### config.mk
export PLATFORM = asap7
export DESIGN_NAME = node_mac_seq
export DESIGN_NICKNAME = d
export VERILOG_FILES = /design/src/rtl/node_mac_seq.sv
export SDC_FILE = /design/constraint.sdc
export NUM_CORES = 2
export LEC_CHECK = 0
export ABC_AREA = 0
export BUFFER_PORTS_ARGS = -buffer_cell BUFx4_ASAP7_75t_R
export CORE_MARGIN = 1
export CORE_UTILIZATION = 50
export CORNER = BC
export DETAILED_ROUTE_END_ITERATION = 8
export HOLD_SLACK_MARGIN = 5.0
export PLACE_DENSITY_LB_ADDON = 0.15
export SYNTH_ARGS = -nofsm -noshare
export SYNTH_HDL_FRONTEND = slang
export SYNTH_SLANG_ARGS = --single-unit
### constraint.sdc
# times in ps, capacitances in fF
create_clock -name clk -period 5430 [get_ports clk]
set_input_delay 814.5 -clock clk [delete_from_list [all_inputs] [get_ports clk]]
set_output_delay 814.5 -clock clk [all_outputs]
set_load 2 [all_outputs]
### src/rtl/node_mac_seq.sv
// node_mac_seq: one neuron evaluated sequentially. Each accepted activation
// beat is multiplied by weight[idx] and folded into a running IEEE-754 single
// sum. One shared multiplier and one shared adder serve all inputs.
// Optional feature macro: NODE_MAC_SEQ_RELU_EN (sign-bit ReLU on the result).
// Handshakes: a beat moves when a_valid && a_ready; a result moves when
// n_valid && n_ready. A valid holder keeps its data stable until the transfer.
// Arithmetic: round-to-nearest-even; subnormals flush to signed zero;
// overflow gives signed infinity. NaN inputs are not propagated.

module float_mult (
  input  logic [31:0] a,
  input  logic [31:0] b,
  output logic [31:0] y
);
  logic              sign;
  logic [47:0]       prod;
  logic [24:0]       mant;
  logic              guard;
  logic              sticky;
  logic signed [9:0] exp;

  // Normalised significand product, then round-to-nearest-even.
  always_comb begin
    sign   = a[31] ^ b[31];
    prod   = {24'd0, 1'b1, a[22:0]} * {24'd0, 1'b1, b[22:0]};
    exp    = $signed({2'b00, a[30:23]}) + $signed({2'b00, b[30:23]}) - 10'sd127;
    if (prod[47]) begin
      mant   = {1'b0, prod[47:24]};
      guard  = prod[23];
      sticky = |prod[22:0];
      exp    = exp + 10'sd1;
    end else begin
      mant   = {1'b0, prod[46:23]};
      guard  = prod[22];
      sticky = |prod[21:0];
    end
    if (guard && (sticky || mant[0])) mant = mant + 25'd1;
    if (mant[24]) begin
      mant = mant >> 1;
      exp  = exp + 10'sd1;
    end
    y = {sign, exp[7:0], mant[22:0]};
    if (a[30:23] == 8'hFF || b[30:23] == 8'hFF || exp >= 10'sd255)
      y = {sign, 8'hFF, 23'd0};
    else if (a[30:23] == 8'd0 || b[30:23] == 8'd0 || exp <= 10'sd0 || !mant[23])
      y = {sign, 31'd0};
  end
endmodule

module float_adder (
  input  logic [31:0] a,
  input  logic [31:0] b,
  output logic [31:0] y
);
  logic [31:0]       big;
  logic [31:0]       sml;
  logic [7:0]        d8;
  logic [4:0]        dsh;
  logic [26:0]       mb;
  logic [26:0]       ms;
  logic [26:0]       ms_sh;
  logic [26:0]       mask;
  logic [27:0]       sum;
  logic              is_zero;
  logic signed [9:0] exp;
  logic [4:0]        lz;
  logic              found;
  logic [24:0]       mant;

  // Align the smaller operand (with sticky), add/subtract, normalise, round.
  always_comb begin
    if (a[30:0] >= b[30:0]) begin
      big = a;
      sml = b;
    end else begin
      big = b;
      sml = a;
    end
    d8    = big[30:23] - sml[30:23];
    mb    = {1'b1, big[22:0], 3'b000};
    ms    = {1'b1, sml[22:0], 3'b000};
    dsh   = 5'd0;
    mask  = 27'd0;
    if (d8 > 8'd26) begin
      // Whole smaller operand falls below the round bits: only sticky survives.
      ms_sh = 27'd1;
    end else begin
      dsh   = d8[4:0];
      mask  = (27'd1 << dsh) - 27'd1;
      ms_sh = (ms >> dsh) | {26'd0, |(ms & mask)};
    end
    if (big[31] == sml[31]) sum = {1'b0, mb} + {1'b0, ms_sh};
    else                    sum = {1'b0, mb} - {1'b0, ms_sh};
    is_zero = (sum == 28'd0);
    exp     = $signed({2'b00, big[30:23]});
    if (sum[27]) begin
      sum = {1'b0, sum[27:2], sum[1] | sum[0]};
      exp = exp + 10'sd1;
    end
    lz    = 5'd0;
    found = 1'b0;
    for (int i = 26; i >= 0; i--) begin
      if (!found && sum[i]) begin
        lz    = 5'(26 - i);
        found = 1'b1;
      end
    end
    sum  = sum << lz;
    exp  = exp - $signed({5'd0, lz});
    mant = {1'b0, sum[26:3]};
    if (sum[2] && (sum[1] || sum[0] || mant[0])) mant = mant + 25'd1;
    if (mant[24]) begin
      mant = mant >> 1;
      exp  = exp + 10'sd1;
    end
    y = {big[31], exp[7:0], mant[22:0]};
    if (a[30:23] == 8'd0 && b[30:23] == 8'd0) y = {a[31] & b[31], 31'd0};
    else if (sml[30:23] == 8'd0)               y = big;
    else if (big[30:23] == 8'hFF)              y = big;
    else if (is_zero)                          y = 32'd0;
    else if (exp >= 10'sd255)                  y = {big[31], 8'hFF, 23'd0};
    else if (exp <= 10'sd0 || !mant[23])       y = {big[31], 31'd0};
  end
endmodule

module node_mac_seq #(
  parameter int          N_IN  = 15,
  parameter logic [31:0] W_RST = 32'hBE273BB2
) (
  input  logic        clk,
  input  logic        rst_n,
  input  logic        start,
  input  logic        abort,
  input  logic        w_wr_en,
  input  logic [3:0]  w_addr,
  input  logic [31:0] w_data,
  input  logic        a_valid,
  input  logic [31:0] a_data,
  output logic        a_ready,
  output logic        n_valid,
  input  logic        n_ready,
  output logic [31:0] n_data,
  output logic        busy
);
  typedef enum logic [1:0] {IDLE = 2'd0, ACC = 2'd1, OUT = 2'd2} state_t;

  localparam logic [3:0] LAST_IDX = 4'(N_IN - 1);
  localparam logic [4:0] N_IN_W   = 5'(N_IN);

  state_t      state_q, state_d;
  logic [3:0]  idx_q, idx_d;
  logic [31:0] acc_q, acc_d;
  logic [31:0] n_data_q, n_data_d;
  logic [31:0] weight_q [N_IN];
  logic [31:0] weight_d [N_IN];
  logic [31:0] prod;
  logic [31:0] sum;

  float_mult  u_mult (.a(a_data), .b(weight_q[idx_q]), .y(prod));
  float_adder u_add  (.a(acc_q),  .b(prod),            .y(sum));

`ifdef NODE_MAC_SEQ_RELU_EN
  // Sign-bit rule: anything with bit 31 set (including -0) becomes +0.
  function automatic logic [31:0] post_op(input logic [31:0] v);
    return v[31] ? 32'd0 : v;
  endfunction
`else
  function automatic logic [31:0] post_op(input logic [31:0] v);
    return v;
  endfunction
`endif

  // Next-state, accumulation and weight-write logic.
  always_comb begin
    state_d  = state_q;
    idx_d    = idx_q;
    acc_d    = acc_q;
    n_data_d = n_data_q;
    weight_d = weight_q;
    case (state_q)
      IDLE: begin
        if (w_wr_en && ({1'b0, w_addr} < N_IN_W)) weight_d[w_addr] = w_data;
        if (start) begin
          state_d = ACC;
          idx_d   = 4'd0;
        end
      end
      ACC: begin
        if (abort) begin
          state_d = IDLE;
          idx_d   = 4'd0;
          acc_d   = 32'd0;
        end else if (a_valid) begin
          acc_d = (idx_q == 4'd0) ? prod : sum;
          idx_d = idx_q + 4'd1;
          if (idx_q == LAST_IDX) begin
            state_d  = OUT;
            idx_d    = 4'd0;
            n_data_d = post_op(acc_d);
          end
        end
      end
      OUT: begin
        if (abort) begin
          state_d = IDLE;
          idx_d   = 4'd0;
          acc_d   = 32'd0;
        end else if (n_ready) begin
          state_d = IDLE;
        end
      end
      default: state_d = IDLE;
    endcase
  end

  // State registers; reset restores every weight slot to W_RST.
  always_ff @(posedge clk or negedge rst_n) begin
    if (!rst_n) begin
      state_q  <= IDLE;
      idx_q    <= 4'd0;
      acc_q    <= 32'd0;
      n_data_q <= 32'd0;
      for (int i = 0; i < N_IN; i++) weight_q[i] <= W_RST;
    end else begin
      state_q  <= state_d;
      idx_q    <= idx_d;
      acc_q    <= acc_d;
      n_data_q <= n_data_d;
      weight_q <= weight_d;
    end
  end

  assign a_ready = (state_q == ACC);
  assign n_valid = (state_q == OUT);
  assign busy    = (state_q != IDLE);
  assign n_data  = n_data_q;
endmodule

==> metrics.cfg <==
[clock_network]
cts_buffers=28
cts_hold_buffers=0
cts_buffer_depth=3
clock-root-buffer=BUFx16f
clkSlewWorstSetupHoldPaths_ps=14
clock_sinks=550
postCtsSetupBuffers=0
cts_tree=done
htree_levels=1
cts_resized=0
clkLatencyLatePin_ps=76

[critical_path]
r2r_end=acc_q[25]
cp.required_ps=5480
critPathBufInv=8
reg2reg_depth=70
cp_data_arrival_time_ps=3350
cp-end-kind=register
cp_common_cell=FAx1
reg2reg_from=idx_q[1]
cpLargestDelayFamily=compound AO/OA/AOI/OAI gates
rrSetupSlack_ps=2368
cpPeakStageDelay_ps=102
worstSetupStartpointType=primary input
critical_path.max_fanout=50
worstSetupPathType=in -> reg
cp_slowest_cell=NAND2x1

[timing]
hold_viol_final=0
setup_slack_ps=2130
maxSlewViolCount=34
period_minus_slack_ps=3300
fin_crit_sh_pct=60.78
worstMarginPinSlew_ps=364.6
tns_ps=0
finClkSkew_ps=13.03
rsz0062_at_grt=no
setup_viol=0
relSlewSlack_pct=-13.95
fmax_mhz=303.0

[global_routing]
grt_pass1_vias=64660
grt_pass1_wl_um=38200
grt_max_degree=120
grt_overflow=0
track_usage_pct=14.29

[final_layout]
n_antenna_cell=0
final_area_sq_um=984.0
area_delta_synth_final_pct=2.501
nNetsFinal=8885
final-seq-area_sq_um=208.5
post-route-util_pct=51.75
layout-drive-gt1-share_pct=26.95
multi_input_area_sq_um=657.2
fillers=10430

[detailed_routing]
drc_errors=0
ant_nets=0
first_pass_iters=6
viasPerCell=8.455
drtIter0Drc=1982
routedWlPerCell_um=2.945
vias=74050
wirelength_um=25790

[min_path]
holdPathStages=2
whs_endpoint=weight_q[66]
worstHoldStart=weight_q[66]
hold_path_class=reg -> reg

[floorplan]
core-area_sq_um=1901
initial_core_util_pct=50.49
die_h_um=45.82
rows=161
die_x_um=45.82
die_area_sq_um=2099
pin_count=110

[yosys]
synth.distinct_cells=62
synthMostInstantiatedCell=INVx1
yosys_most_used_dff=DFFASRHQNx1
yosysTopAreaCell=DFFASRHQNx1
synth_warnings=1
synth_commonest_cells=INVx1, AO21x1, NAND2x1
ys_seq_area_share_pct=21.72
synth_area_leaders=DFFASRHQNx1, FAx1, AO21x1
synth.avg_cell_area_sq_um=0.1181
ys_ff_latch=550
synth_cells=8131
synth_top_area_share_pct=21.72
synthArstFlopShare_pct=100.0
syn-cell-area_sq_um=960.0

[place]
preCtsSetupSlack_ps=2124
place_area_sq_um=968.3
place.gp.congestion=0.6552
hpwl_um=18500
io_buffers=109

[job]
cap_violations=0

[outcome]
violations=max-slew violations
status=finished with violations

[logic make-up after synthesis]
logic type / Yosys count / synth area share, %
buffers and inverters: 1685 / 9.857
DFF: 550 / 21.72
other: 1 / 0.004556
xor gates and xnor gates: 328 / 5.483
and+or+nand+nor: 2961 / 27.88
AOI/OAI and AO/OA: 2050 / 23.84
adders and majority gates: 556 / 11.22
[placed cells by master (no fill, tap or decap), types with 99 or more instances in the layout]
master / count
INVx1: 1138
AO21x1: 890
NAND2x1: 716
AND2x2: 705
NOR2x1: 624
DFFASRHQNx1: 550
TIEHIx1: 550
FAx1: 477
OA21x2: 276
OA211x2: 264
AND3x1: 251
XNOR2x2: 219
OR3x1: 207
OR2x2: 176
AOI21x1: 109
BUFx4: 108
XOR2x2: 107
AO32x1: 99
[cell type report]
cell class / count / area share (%)
tie cells: 550 / 2.445
multi-input cells: 5895 / 66.78
inverters: 1145 / 5.106
repair buffers: 163 / 1.692
flip-flops and latches: 550 / 21.19
clock inverters: 14 / 0.1956
clock buffers: 38 / 1.396
well taps: 403 / 1.194
[through the flow]
step | instances | hold slack (ps)
6_report | 8758 | 47.71
5_1_grt | 8758 | 48.29
4_1_cts | 8758 | 47.53
3_5_place_dp | 8706 | 46.97
3_3_place_gp | 8705 | 47.26
2_1_floorplan | 8680 | 44.99
[worst max path at each step]
stage / depth (start not counted) / startpoint / end / slack, ps
2_1_floorplan: 78 / a_data[1] / n_data[17] / 2722
3_3_place_gp: 63 / a_data[22] / acc_q[25] / 2142
3_5_place_dp: 65 / a_data[22] / acc_q[25] / 2124
4_1_cts: 65 / a_data[22] / acc_q[25] / 2189
5_1_grt: 63 / a_data[18] / acc_q[25] / 2073
6_report: 63 / a_data[22] / acc_q[25] / 2130
[layer usage]
layer,wire (um),GRT usage (%),vias to the layer above,share of wire (%)
M1,-,-,25650,-
M2,9024,34.98,42280,35
M3,12570,29.04,5715,49
M4,3670,3.968,393,14
M5,523,1.838,12,2.0
M6,5,0,0,0.019
M7,0,0,-,0
[registers in the layout, summed over array words and instances (netlist names)]
name      cells
state_q       2
weight_q    480
n_data       32
acc_q        32
idx_q         4
[worst min-delay path, cell delays in order (launching register included)]
cell         delay (ps)
DFFASRHQNx1          42
NAND2x1               7
OA21x2               12
Power is left out: the tool's default activity adds up to more than one toggle a clock period on the data nets, which glitch-free logic cannot reach.
